$ cat src/rtl/alu_pkg.sv
`default_nettype none
// ============================================================================
// Module      : alu_pkg
// Description : Shared opcode/state encodings and result-width helper for the
//               sequential ALU.
// Revision    : 1.0 - initial release
// ============================================================================
package alu_pkg;

    typedef enum logic [3:0] {
        OP_ADD = 4'd0,
        OP_SUB = 4'd1,
        OP_AND = 4'd2,
        OP_OR  = 4'd3,
        OP_XOR = 4'd4,
        OP_EQ  = 4'd5,
        OP_MUL = 4'd6,
        OP_DIV = 4'd7,
        OP_SHL = 4'd8,
        OP_SHR = 4'd9
    } alu_op_e;

    typedef enum logic [1:0] {
        IDLE = 2'd0,
        BUSY = 2'd1,
        DONE = 2'd2
    } state_e;

    function automatic int res_width(input int width);
        return 2 * width;
    endfunction

endpackage
`default_nettype wire

$ cat src/rtl/alu_div_iter.sv
`default_nettype none
// ============================================================================
// Module      : alu_div_iter
// Description : Iterative restoring divider, one quotient bit per cycle, with
//               a same-cycle shortcut for division by zero.
// Revision    : 1.0 - initial release
// ============================================================================
module alu_div_iter #(
    parameter int WIDTH = 4
) (
    input  logic             clk,
    input  logic             rst,
    input  logic             i_start,
    input  logic [WIDTH-1:0] i_dividend,
    input  logic [WIDTH-1:0] i_divisor,
    output logic             o_busy,
    output logic             o_done,
    output logic             o_div0,
    output logic [WIDTH-1:0] o_quotient,
    output logic [WIDTH-1:0] o_remainder
);

    localparam int c_CNT_W = $clog2(WIDTH);

    logic               r_busy;
    logic [c_CNT_W-1:0] r_count;
    logic [WIDTH-1:0]   r_rem;
    logic [WIDTH-1:0]   r_quot;
    logic [WIDTH-1:0]   r_divisor;

    logic [WIDTH:0]     w_shift;
    logic [WIDTH:0]     w_diff;
    logic               w_qbit;
    logic [WIDTH-1:0]   w_rem_next;
    logic [WIDTH-1:0]   w_quot_next;
    logic               w_last;
    logic               w_zero_div;

    // Done is raised combinationally on the final step so the caller can
    // register the result on the same edge the last bit is produced.
    always_comb begin
        w_shift     = {r_rem, r_quot[WIDTH-1]};
        w_diff      = w_shift - {1'b0, r_divisor};
        w_qbit      = ~w_diff[WIDTH];
        w_rem_next  = w_qbit ? w_diff[WIDTH-1:0] : w_shift[WIDTH-1:0];
        w_quot_next = {r_quot[WIDTH-2:0], w_qbit};
        w_last      = r_busy && (r_count == c_CNT_W'(WIDTH - 1));
        w_zero_div  = i_start && (i_divisor == '0);

        o_busy      = r_busy;
        o_done      = w_zero_div || w_last;
        o_div0      = w_zero_div;
        o_quotient  = w_zero_div ? '1 : w_quot_next;
        o_remainder = w_zero_div ? i_dividend : w_rem_next;
    end

    always_ff @(posedge clk) begin
        if (rst) begin
            r_busy    <= 1'b0;
            r_count   <= '0;
            r_rem     <= '0;
            r_quot    <= '0;
            r_divisor <= '0;
        end else if (i_start && !w_zero_div) begin
            r_busy    <= 1'b1;
            r_count   <= '0;
            r_rem     <= '0;
            r_quot    <= i_dividend;
            r_divisor <= i_divisor;
        end else if (r_busy) begin
            r_rem   <= w_rem_next;
            r_quot  <= w_quot_next;
            r_count <= r_count + 1'b1;
            if (w_last) begin
                r_busy <= 1'b0;
            end
        end
    end

endmodule
`default_nettype wire

$ cat src/rtl/alu_seq_core.sv
`default_nettype none
// ============================================================================
// Module      : alu_seq_core
// Description : Registered ALU with valid/ready input and output handshakes;
//               DIV is delegated to an iterative divider.
// Revision    : 1.0 - initial release
// ============================================================================
module alu_seq_core
    import alu_pkg::*;
#(
    parameter int WIDTH    = 4,
    parameter int OP_WIDTH = 4
) (
    input  logic                 clk,
    input  logic                 arst,
    input  logic                 in_valid,
    output logic                 in_ready,
    input  logic [WIDTH-1:0]     a,
    input  logic [WIDTH-1:0]     b,
    input  logic [OP_WIDTH-1:0]  op,
    output logic                 out_valid,
    input  logic                 out_ready,
    output logic [2*WIDTH-1:0]   alu_out,
    output logic                 cout,
    output logic                 borrow,
    output logic                 zero,
    output logic                 a_greater,
    output logic                 a_equal,
    output logic                 a_less,
    output logic                 div0,
    output logic                 err
);

    localparam int c_RES_W = res_width(WIDTH);

    state_e             r_state;
    state_e             w_state_nxt;
    state_e             w_accept_state;

    logic [c_RES_W-1:0] r_alu_out;
    logic               r_cout, r_borrow, r_zero, r_gt, r_eq, r_lt, r_div0, r_err;
    logic [2:0]         r_cmp_pend;

    logic               w_accept, w_is_div, w_div_start, w_div_fin;
    logic               w_div_busy, w_div_done, w_div_div0;
    logic [WIDTH-1:0]   w_div_quot, w_div_rem;
    logic [c_RES_W-1:0] w_div_res;
    logic               w_gt, w_eq, w_lt;
    logic [WIDTH:0]     w_sum, w_diff;
    logic [c_RES_W-1:0] w_res;
    logic               w_cout, w_borrow, w_err;

    alu_div_iter #(.WIDTH(WIDTH)) u_div (
        .clk         (clk),
        .rst         (arst),
        .i_start     (w_div_start),
        .i_dividend  (a),
        .i_divisor   (b),
        .o_busy      (w_div_busy),
        .o_done      (w_div_done),
        .o_div0      (w_div_div0),
        .o_quotient  (w_div_quot),
        .o_remainder (w_div_rem)
    );

    // Single-cycle datapath and compare flags.
    always_comb begin
        w_gt     = (a > b);
        w_eq     = (a == b);
        w_lt     = (a < b);
        w_sum    = {1'b0, a} + {1'b0, b};
        w_diff   = {1'b0, a} - {1'b0, b};
        w_res    = '0;
        w_cout   = 1'b0;
        w_borrow = 1'b0;
        w_err    = 1'b0;
        case (op)
            OP_ADD: begin
                w_res  = c_RES_W'(w_sum);
                w_cout = w_sum[WIDTH];
            end
            OP_SUB: begin
                w_res    = {{(WIDTH-1){w_diff[WIDTH]}}, w_diff};
                w_borrow = w_diff[WIDTH];
            end
            OP_AND: w_res = c_RES_W'(a & b);
            OP_OR:  w_res = c_RES_W'(a | b);
            OP_XOR: w_res = c_RES_W'(a ^ b);
            OP_EQ:  w_res = c_RES_W'(w_eq);
            OP_MUL: w_res = c_RES_W'(a) * c_RES_W'(b);
            OP_DIV: w_res = '0;
            OP_SHL: w_res = (32'(b) >= 32'(c_RES_W)) ? '0 : (c_RES_W'(a) << b);
            OP_SHR: w_res = (32'(b) >= 32'(WIDTH)) ? '0 : c_RES_W'(a >> b);
            default: w_err = 1'b1;
        endcase
    end

    // Handshake and next state; in_ready deliberately ignores in_valid.
    always_comb begin
        in_ready       = (r_state == IDLE) || ((r_state == DONE) && out_ready);
        out_valid      = (r_state == DONE);
        w_accept       = in_valid && in_ready;
        w_is_div       = (op == OP_DIV);
        w_div_start    = w_accept && w_is_div;
        w_div_fin      = w_div_busy && w_div_done;
        w_div_res      = {w_div_rem, w_div_quot};
        w_accept_state = (w_is_div && !w_div_div0) ? BUSY : DONE;
        w_state_nxt    = r_state;
        case (r_state)
            IDLE: if (w_accept) w_state_nxt = w_accept_state;
            BUSY: if (w_div_fin) w_state_nxt = DONE;
            DONE: if (out_ready) w_state_nxt = w_accept ? w_accept_state : IDLE;
            default: w_state_nxt = IDLE;
        endcase
    end

    always_ff @(posedge clk) begin
        if (arst) begin
            r_state <= IDLE;
        end else begin
            r_state <= w_state_nxt;
        end
    end

    // Result/flag register: updated only when a result is produced.
    always_ff @(posedge clk) begin
        if (arst) begin
            r_alu_out  <= '0;
            r_cout     <= 1'b0;
            r_borrow   <= 1'b0;
            r_zero     <= 1'b0;
            r_gt       <= 1'b0;
            r_eq       <= 1'b0;
            r_lt       <= 1'b0;
            r_div0     <= 1'b0;
            r_err      <= 1'b0;
            r_cmp_pend <= '0;
        end else if (w_accept && !w_is_div) begin
            r_alu_out <= w_res;
            r_cout    <= w_cout;
            r_borrow  <= w_borrow;
            r_zero    <= (w_res == '0);
            {r_gt, r_eq, r_lt} <= {w_gt, w_eq, w_lt};
            r_div0    <= 1'b0;
            r_err     <= w_err;
        end else if (w_div_div0) begin
            r_alu_out <= w_div_res;
            r_cout    <= 1'b0;
            r_borrow  <= 1'b0;
            r_zero    <= (w_div_res == '0);
            {r_gt, r_eq, r_lt} <= {w_gt, w_eq, w_lt};
            r_div0    <= 1'b1;
            r_err     <= 1'b0;
        end else if (w_div_fin) begin
            r_alu_out <= w_div_res;
            r_cout    <= 1'b0;
            r_borrow  <= 1'b0;
            r_zero    <= (w_div_res == '0);
            {r_gt, r_eq, r_lt} <= r_cmp_pend;
            r_div0    <= 1'b0;
            r_err     <= 1'b0;
        end else if (w_div_start) begin
            // Operands may change while the divider runs; keep their compare.
            r_cmp_pend <= {w_gt, w_eq, w_lt};
        end
    end

    assign alu_out   = r_alu_out;
    assign cout      = r_cout;
    assign borrow    = r_borrow;
    assign zero      = r_zero;
    assign a_greater = r_gt;
    assign a_equal   = r_eq;
    assign a_less    = r_lt;
    assign div0      = r_div0;
    assign err       = r_err;

endmodule
`default_nettype wire

$ cat config.mk
export PLATFORM = ihp-sg13g2
export DESIGN_NAME = alu_seq_core
export DESIGN_NICKNAME = d
export VERILOG_FILES = /design/src/rtl/alu_pkg.sv /design/src/rtl/alu_div_iter.sv /design/src/rtl/alu_seq_core.sv
export SDC_FILE = /design/constraint.sdc
export NUM_CORES = 1
export LEC_CHECK = 0
export BUFFER_PORTS_ARGS = -buffer_cell sg13g2_buf_2
export CAP_MARGIN = 20
export CORE_AREA = 25 25 137 140
export CTS_CLUSTER_SIZE = 5
export DETAILED_ROUTE_END_ITERATION = 16
export DIE_AREA = 0 0 162 165
export PLACE_DENSITY = 0.83
export SETUP_SLACK_MARGIN = 0.02
export SYNTH_ARGS = -nofsm -noshare
export SYNTH_HDL_FRONTEND = slang
export SYNTH_HIERARCHICAL = 1
export SYNTH_SLANG_ARGS = --single-unit
$ cat constraint.sdc
create_clock -name clk -period 2.6 [get_ports clk]
set_clock_uncertainty 0.2 [all_clocks]
set_input_delay 0.13 -clock clk [delete_from_list [all_inputs] [get_ports clk]]
set_output_delay 0.13 -clock clk [all_outputs]
set_load 0.01 [all_outputs]
==> results of run 1 <==
## area by class of cell
class                           instances  area, µm²  share of cell area [%]
Sequential cell                        36       1764                   22.92
Timing Repair Buffer                   91      785.6                   10.21
Inverter                               26      148.8                   1.934
Tie cell                               36      261.3                   3.396
Clock buffer                            9      130.6                   1.698
Multi-Input combinational cell        459       4581                   59.55
Clock inverter                          4      21.77                  0.2830
## layer usage
layer	GRT usage, %	up-vias	part of all wire, %
Metal1	-	2146	-
Metal2	21.83	1926	53
Metal5	0	-	0.15
Metal4	0.2781	2	8.8
Metal3	10.14	248	38
## critical path, cell delays in order
cell and delay, ns:
dlygate4sd3_1 0.35, buf_2 0.11, buf_1 0.17, buf_1 0.17
buf_1 0.16, nand2_1 0.11, nor2_1 0.09, a221oi_1 0.10
nor4_1 0.26, nand4_1 0.16, or2_1 0.13, nor4_1 0.16
a21o_1 0.13
## power breakdown
part | internal, µW | switching [µW] | total (µW)
clock | 131 | 130 | 262
sequential | 770 | 7.63 | 777
combinational | 108 | 165 | 273
## layout by cell type, fill, tap and decap left out, types with 8 or more instances in the layout
cell,count
a21oi_1,53
a22oi_1,19
nand3b_1,8
nor4_1,9
nand2b_1,24
tiehi,36
a221oi_1,13
nand3_1,19
a21o_1,11
buf_1,50
nor2b_1,12
nor2_1,56
nand4_1,8
or2_1,10
mux2_1,19
nand2_1,62
buf_2,34
and2_1,19
buf_4,9
o21ai_1,51
xnor2_1,13
inv_1,26
dfrbpq_1,36
nor3_1,20
xor2_1,8
## path summary, 6_finish.rpt
path / start / cells after the start / end / slack, ns
worst max register to register: r_state[1] / 11 / zero / 0.47
worst max-delay path: b[0] / 13 / zero / 0.30
worst min register to register: alu_out[3] / 2 / alu_out[3] / 0.10
worst min-delay path: out_ready / 6 / r_state[1] / 0.04
## flip-flops by register name, summed over array words and instances, names as in the netlist, 2 cells and up
name,cells
u_div/r_divisor,4
alu_out,8
r_state,2
u_div/r_count,2
u_div/r_quot,4
u_div/r_rem,4
r_cmp_pend,3
## through the flow
stage                     total power, µW  hold slack (ns)  cells
after floorplan                     994.3          0.03576    606
after global routing                 1375          0.05937    661
after CTS                            1318          0.03154    661
after detailed placement             1049          0.09661    641
after global placement               1041          0.08738    641
final                                1312          0.04136    661
## timing repair
action / in CTS / in global routing
hold endpoints to repair: 11 / 0
hold buffers: 7 / 0
setup buffers: 0 / 0
## cell families (layout without fill, tap and decap cells)
group,Yosys count,count (layout),synth area share [%]
buffers and inverters,75,130,10.88
multiplexers,20,20,5.111
AND/OR/NAND/NOR,270,270,33.90
XOR/XNOR,21,21,4.272
other,2,36,0.2034
AO/OA/AOI/OAI,148,148,20.92
flip-flops,36,36,24.72
==> impl_metrics.ini, run 1 <==
[place]
port_buffers = 33
dp_hpwl_um = 12300
place_congestion = 0.5031
postPlaceCellArea_um2 = 7426
preCtsSetupSlack_ns = 0.3016

[route]
routedLengthmetal2_um = 7862
wl_metal4_um = 1305
drtIter0Drc = 364
drc = 0
ant_nets = 0
metal3_length_um = 5685
via_per_inst = 6.539
routedWlPerCell_um = 22.51
drt_first_pass_iters = 5
vias = 4322
drt_wl_total_um = 14880

[die]
rows = 30
tap_cells = 0
dieArea_um2 = 26730
start_util_pct = 56.51
design.core.area_um2 = 12630
die_w_um = 162
die_h_um = 165
ioPinCount = 34

[worst_setup_path]
crit_type = in -> reg
crit_arrival_ns = 2.22
end_kind = register
cp_max_fo = 7
start_kind = primary input
critPathRequiredTime_ns = 2.51

[clock_network]
ctsHtreeMaxLevel = 3
clock-root-buffer = buf_4
clk_latency_ns = 0.23
cts_tree = done
ctsResizeCount = 0
cts_sinks = 36
clockBufferDepth = 2
clkTransAtPathRegs_ns = 0.04
cts_buffers = 9

[power_and_ir_drop]
p_per_area_nw_per_um2 = 170.5
leakage_uw = 0.3310
peakVddDrop_v = 0.002773

[timing]
final-hold-violation-count = 0
fin_crit_sh_pct = 88.61
finalMaxSlewViolations = 0
max_freq_mhz = 434.1
slew_headroom_pct = 81.06
tightest_slew_ns = 0.4749
tns_ns = 0
period_needed_ns = 2.304
setup_slack_ns = 0.2962
setup_viol_count_final = 0
drv_fanout = 0
rsz0062_at_grt = no

[global_routing]
grt_pass1_wl_um = 24480
grt_pass1_vias = 4059
grt_max_degree = 9
grt_overflow_total = 0
antenna_found_initial = 0
grt_usage_pct = 7.674

[layout]
final_util_pct = 60.92
final_cell_area_um2 = 7693
n_antenna_cell = 0
area_delta_synth_final_pct = 7.806
fillers = 759
final_net_count = 675
drive_above_1_share_pct = 9.531

[logic_synthesis]
ys_types = 43
avgSynthCellArea_um2 = 12.48
synth_seq_area_share_pct = 24.72
netlist_area_um2 = 7136
synth.most_common_cell = nand2_1
ys.flop_type = dfrbpq_1
yosys_warnings = 4
synthTopCellsByCount = nand2_1 (62), nor2_1 (56), a21oi_1 (53)
synth_area_leaders = dfrbpq_1 (25%), a21oi_1 (6.7%), o21ai_1 (6.5%)
synth_cells = 572
synth-seq-cells = 36
synth_top_area_cell = dfrbpq_1
synth_top_area_share_pct = 24.72

[status]
status = complete, no violations

[hold_path]
hold_class = in -> reg

[run]
maxCapViolations = 0
Note: power is estimated with default switching activity, not from simulation.
==> run 2: changes to the inputs <==
- CTS_BUF_LIST: default -> sg13g2_buf_8
- SLEW_MARGIN: default -> 20
==> run 2 against run 1 <==
  * Sequential share of layout area shrank 0.097 points
  * Non-clock buffer count down 3
  * Hold slack got worse by 0.027 ns
  * Largest cell class unchanged
==> impl_metrics.ini, run 2 (synthesized netlist as in run 1, its figures left out) <==
[timing]
period_needed_ns = 2.368
final-hold-violation-count = 0
tns_ns = 0
slew_headroom_pct = 80.58
finalMaxSlewViolations = 0
fin_crit_sh_pct = 91.07
final.hold.worst_slack_ns = 0.01459
setup_viol_count_final = 0
rsz0062_at_grt = no
tightest_slew_ns = 0.4869
drv_fanout = 0
max_freq_mhz = 422.3

[layout]
drive_above_1_share_pct = 9.574
final_common_cell = nand2_1
final_net_count = 672
register_area_um2 = 1764
fillers = 747
layout_common_cells = nand2_1 (62), nor2_1 (56), a21oi_1 (53)
final_cells = 658
largest_register_ffs = 8
multi_input_area_um2 = 4581
n_antenna_cell = 0
area_delta_synth_final_pct = 8.263

[worst_setup_path]
max_stage_delay_ns = 0.39
cp_num_buf_inv = 5
end_kind = register
critPathRequiredTime_ns = 2.46
cp_cell_sequence = dlygate4sd3_1, buf_2, buf_1, buf_1, buf_1, xor2_1, nor4_1, nand3_1, nand3_1, a21oi_1, nand4_1, or2_1, nor4_1, a21o_1
crit_path_top_delay_cell = nor4_1
cp_common_cell = buf_1
cp_max_fo = 7
cp-startpoint = b[0]
reg2regPathDepth = 11
crit_arrival_ns = 2.22
crit_type = in -> reg
timing.rr.start = r_state[1]
cp_top_family = buffers and inverters
start_kind = primary input
path_depth = 14

[route]
drt_wl_total_um = 14880
wl_metal4_um = 1213
drtIter0Drc = 377
vias = 4339
drc = 0
routedLengthmetal2_um = 7932
metal3_length_um = 5714
routedWlPerCell_um = 22.62
ant_nets = 0
via_per_inst = 6.594
drt_first_pass_iters = 5

[die]
start_util_pct = 56.51
dieArea_um2 = 26730
tap_cells = 0
rows = 30
ioPinCount = 34
die_w_um = 162
design.core.area_um2 = 12630
die_h_um = 165

[clock_network]
cts_setup_buffers = 0
cts_tree = done
clkTransAtPathRegs_ns = 0.03
clock-root-buffer = buf_8
cts_sinks = 36
cts_buffers = 9
clockBufferDepth = 2
ctsHtreeMaxLevel = 3
clk_latency_ns = 0.17

[global_routing]
grt_pass1_vias = 4038
grt_max_degree = 9
antenna_found_initial = 0
grt_usage_pct = 7.700
grt_pass1_wl_um = 24490
grt_overflow_total = 0

[place]
port_buffers = 33
post-place-cells = 641
dp_hpwl_um = 12300
place_congestion = 0.5031

[hold_path]
min_from = b[3]
worstHoldPathCells = 3
hold_class = in -> reg

[power_and_ir_drop]
peakVddDrop_v = 0.003469
leakage_uw = 0.3330
p_per_area_nw_per_um2 = 189.2

[run]
maxCapViolations = 0

[status]
status = complete, no violations
## run 2: path summary, 6_finish.rpt
kind                         to  slack (ns)
max                        zero        0.23
min reg2reg          alu_out[3]        0.10
max reg2reg                zero        0.49
min          u_div/r_divisor[3]        0.01
## run 2: worst reg2reg max path, stage by stage (launching register included)
cell and delay (ns):
dfrbpq_1 0.18, inv_1 0.08, nor2_1 0.10, nor4_1 0.24, nand2_2 0.12, o21ai_1 0.13
a221oi_1 0.29, a21oi_1 0.13, nand4_1 0.12, or2_1 0.12, nor4_1 0.15, a21o_1 0.13
## run 2: final cells by class
class	count	area share [%]
timing repair buffer	88	9.535
inverter	26	1.926
clock inverter	4	0.2818
tie	36	3.382
clock buffer	9	2.748
multi-input combinational	459	59.30
sequential	36	22.83
## run 2: metal layers
metal / GRT usage (%) / share of wire (%)
Metal4: 0.2781 / 8.1
Metal2: 21.97 / 53
Metal3: 10.13 / 38
Metal5: 0 / 0.15
## run 2: stage by stage
step	worst slack, ns	total power, µW	utilization [%]	instance area, µm²
floorplan	0.4128	994.3	-	7383
global placement	0.4362	1041	58.81	7426
detailed placement	0.3016	1049	58.81	7426
CTS	0.2361	1466	61.18	7726
global route	0.06145	1525	61.18	7726
finish	0.2323	1462	61.18	7726
## run 2: repair_timing
| item | 4_1_cts | 5_1_grt |
|---|---|---|
| gates resized for setup | 0 | 0 |
| endpoints found under the hold margin | 7 | 0 |
| hold buffers | 4 | 0 |
## run 2: power by group
| part | switching, µW | internal [µW] | total (µW) |
|---|---|---|---|
| registers | 7.76 | 772 | 780 |
| logic | 166 | 105 | 271 |
| clock network | 152 | 258 | 410 |
==> run 3: changes to the inputs <==
- RECOVER_POWER: default -> 100
==> run 3 against run 2 <==
  * Largest cell class unchanged
  * Clock power barely moved
  * Setup slack worse by 0.014 ns
  * Combinational power decreased by 1%
  * Critical path depth unchanged
  * Fmax decreased by 0.59%
==> impl_metrics.ini, run 3 (synthesized netlist as in run 1, its figures left out) <==
[status]
status = complete, no violations

[clock_network]
clkTransAtPathRegs_ns = 0.03
clk_latency_ns = 0.17
cts_setup_buffers = 0
clockBufferDepth = 2
cts_sinks = 36
cts_buffers = 9
ctsResizeCount = 0
clock-root-buffer = buf_8
ctsHtreeMaxLevel = 3
cts_tree = done

[route]
via_per_inst = 6.622
drtIter0Drc = 453
vias = 4357
routedWlPerCell_um = 22.51
drt_wl_total_um = 14810
drc = 0
ant_nets = 0
drt_first_pass_iters = 5

[timing]
max_freq_mhz = 419.9
fin_crit_sh_pct = 91.61
tns_ns = 0
finalMaxSlewViolations = 0
rsz0062_at_grt = no
setup_viol_count_final = 0
period_needed_ns = 2.382
final-hold-violation-count = 0
drv_fanout = 0
slew_headroom_pct = 80.26
tightest_slew_ns = 0.4949

[worst_setup_path]
cp-startpoint = b[0]
cp_common_cell = buf_1
crit_type = in -> reg
reg2reg_to = zero
cp_cell_sequence = dlygate4sd3_1, buf_2, buf_1, buf_1, buf_1, xor2_1, nor4_1, nand3_1, nand3_1, a21oi_1, nand4_1, or2_1, nor4_1, a21o_1
crit_path_top_delay_cell = nor4_1
critPathRequiredTime_ns = 2.46
end_kind = register
start_kind = primary input
timing.rr.start = r_state[1]
max_stage_delay_ns = 0.40
crit_arrival_ns = 2.24
cp_max_fo = 7
endpoint = zero
rrSetupSlack_ns = 0.48
reg2regPathDepth = 11

[place]
dp_hpwl_um = 12300
place_congestion = 0.5031
port_buffers = 33
postPlaceCellArea_um2 = 7426

[hold_path]
worstHoldPathCells = 3
hold_class = in -> reg

[die]
design.core.area_um2 = 12630
ioPinCount = 34
die_h_um = 165
die_w_um = 162
tap_cells = 0
dieArea_um2 = 26730
rows = 30
start_util_pct = 56.51

[power_and_ir_drop]
peakVddDrop_v = 0.003273
p_per_area_nw_per_um2 = 189.5
finalPower_uw = 1457
leakage_uw = 0.3332

[layout]
final_net_count = 672
final_common_cell = buf_1
largest_register_ffs = 8
final_cell_area_um2 = 7688
fillers = 751
drive_above_1_share_pct = 6.383
n_antenna_cell = 0
layout_common_cells = buf_1 (70), nand2_1 (62), nor2_1 (56)
area_delta_synth_final_pct = 7.729

[global_routing]
grt_usage_pct = 7.700
grt_pass1_wl_um = 24490
antenna_found_initial = 0
grt_pass1_vias = 4038
grt_overflow_total = 0
grt_max_degree = 9

[run]
maxCapViolations = 0
[run 3: changes by cell type in the layout (fill, tap and decap cells not counted)]
cell | previous run | this run
buf_1 | 50 | 70
buf_2 | 34 | 14
inv_1 | 26 | 27
inv_2 | 4 | 3
[run 3: how the worst min path moves through the flow]
| stage | slack [ns] | endpoint | start |
|---|---|---|---|
| 3_3_place_gp | 0.09 | alu_out[0] | alu_out[0] |
| 2_1_floorplan | 0.04 | u_div/r_divisor[0] | b[0] |
| 4_1_cts | 0.008 | u_div/r_divisor[3] | b[3] |
| 3_5_place_dp | 0.1 | alu_out[3] | alu_out[3] |
| 6_report | 0.01 | u_div/r_divisor[3] | b[3] |
| 5_1_grt | 0.01 | u_div/r_divisor[3] | b[3] |
[run 3: final cells by class]
cell class	instances	area, µm²	area share [%]
repair buffers	88	700.4	9.110
inverters	26	147.0	1.912
tie cells	36	261.3	3.399
multi-input cells	459	4581	59.59
clock buffers	9	212.3	2.761
flip-flops and latches	36	1764	22.94
clock inverters	4	21.77	0.2832
[run 3: through the flow]
step / util (%) / hold slack (ns) / setup WS (ns) / cells
6_report: 60.88 / 0.01353 / 0.2182 / 658
5_1_grt: 60.88 / 0.01444 / 0.04384 / 658
4_1_cts: 61.18 / 0.007589 / 0.2361 / 658
3_5_place_dp: 58.81 / 0.09661 / 0.3016 / 641
3_3_place_gp: 58.81 / 0.08738 / 0.4362 / 641
2_1_floorplan: - / 0.03576 / 0.4128 / 606
[run 3: repair_timing]
item / CTS / global route
endpoints found under the hold margin: 7 / 0
hold buffers: 4 / 0
endpoints found under the setup margin: 0 / 0
[run 3: critical path, delay by kind of cell]
kind / cells / cell delay [ns]
AO/OA/AOI/OAI: 2 / 0.17
buffers and inverters: 5 / 0.96
AND/OR/NAND/NOR: 6 / 0.89
XOR/XNOR: 1 / 0.09
[run 3: routing by layer]
layer	wire length, µm	vias to the layer above	GRT usage, %
Metal2	7713	1964	21.97
Metal1	-	2143	-
Metal3	5742	250	10.13
Metal4	1358	0	0.2781
Metal5	0	-	0
[run 3: power by group]
group          total [µW]  switching, µW  internal (µW)
combinational         267            165            102
clock                 410            151            258
sequential            780           7.62            772
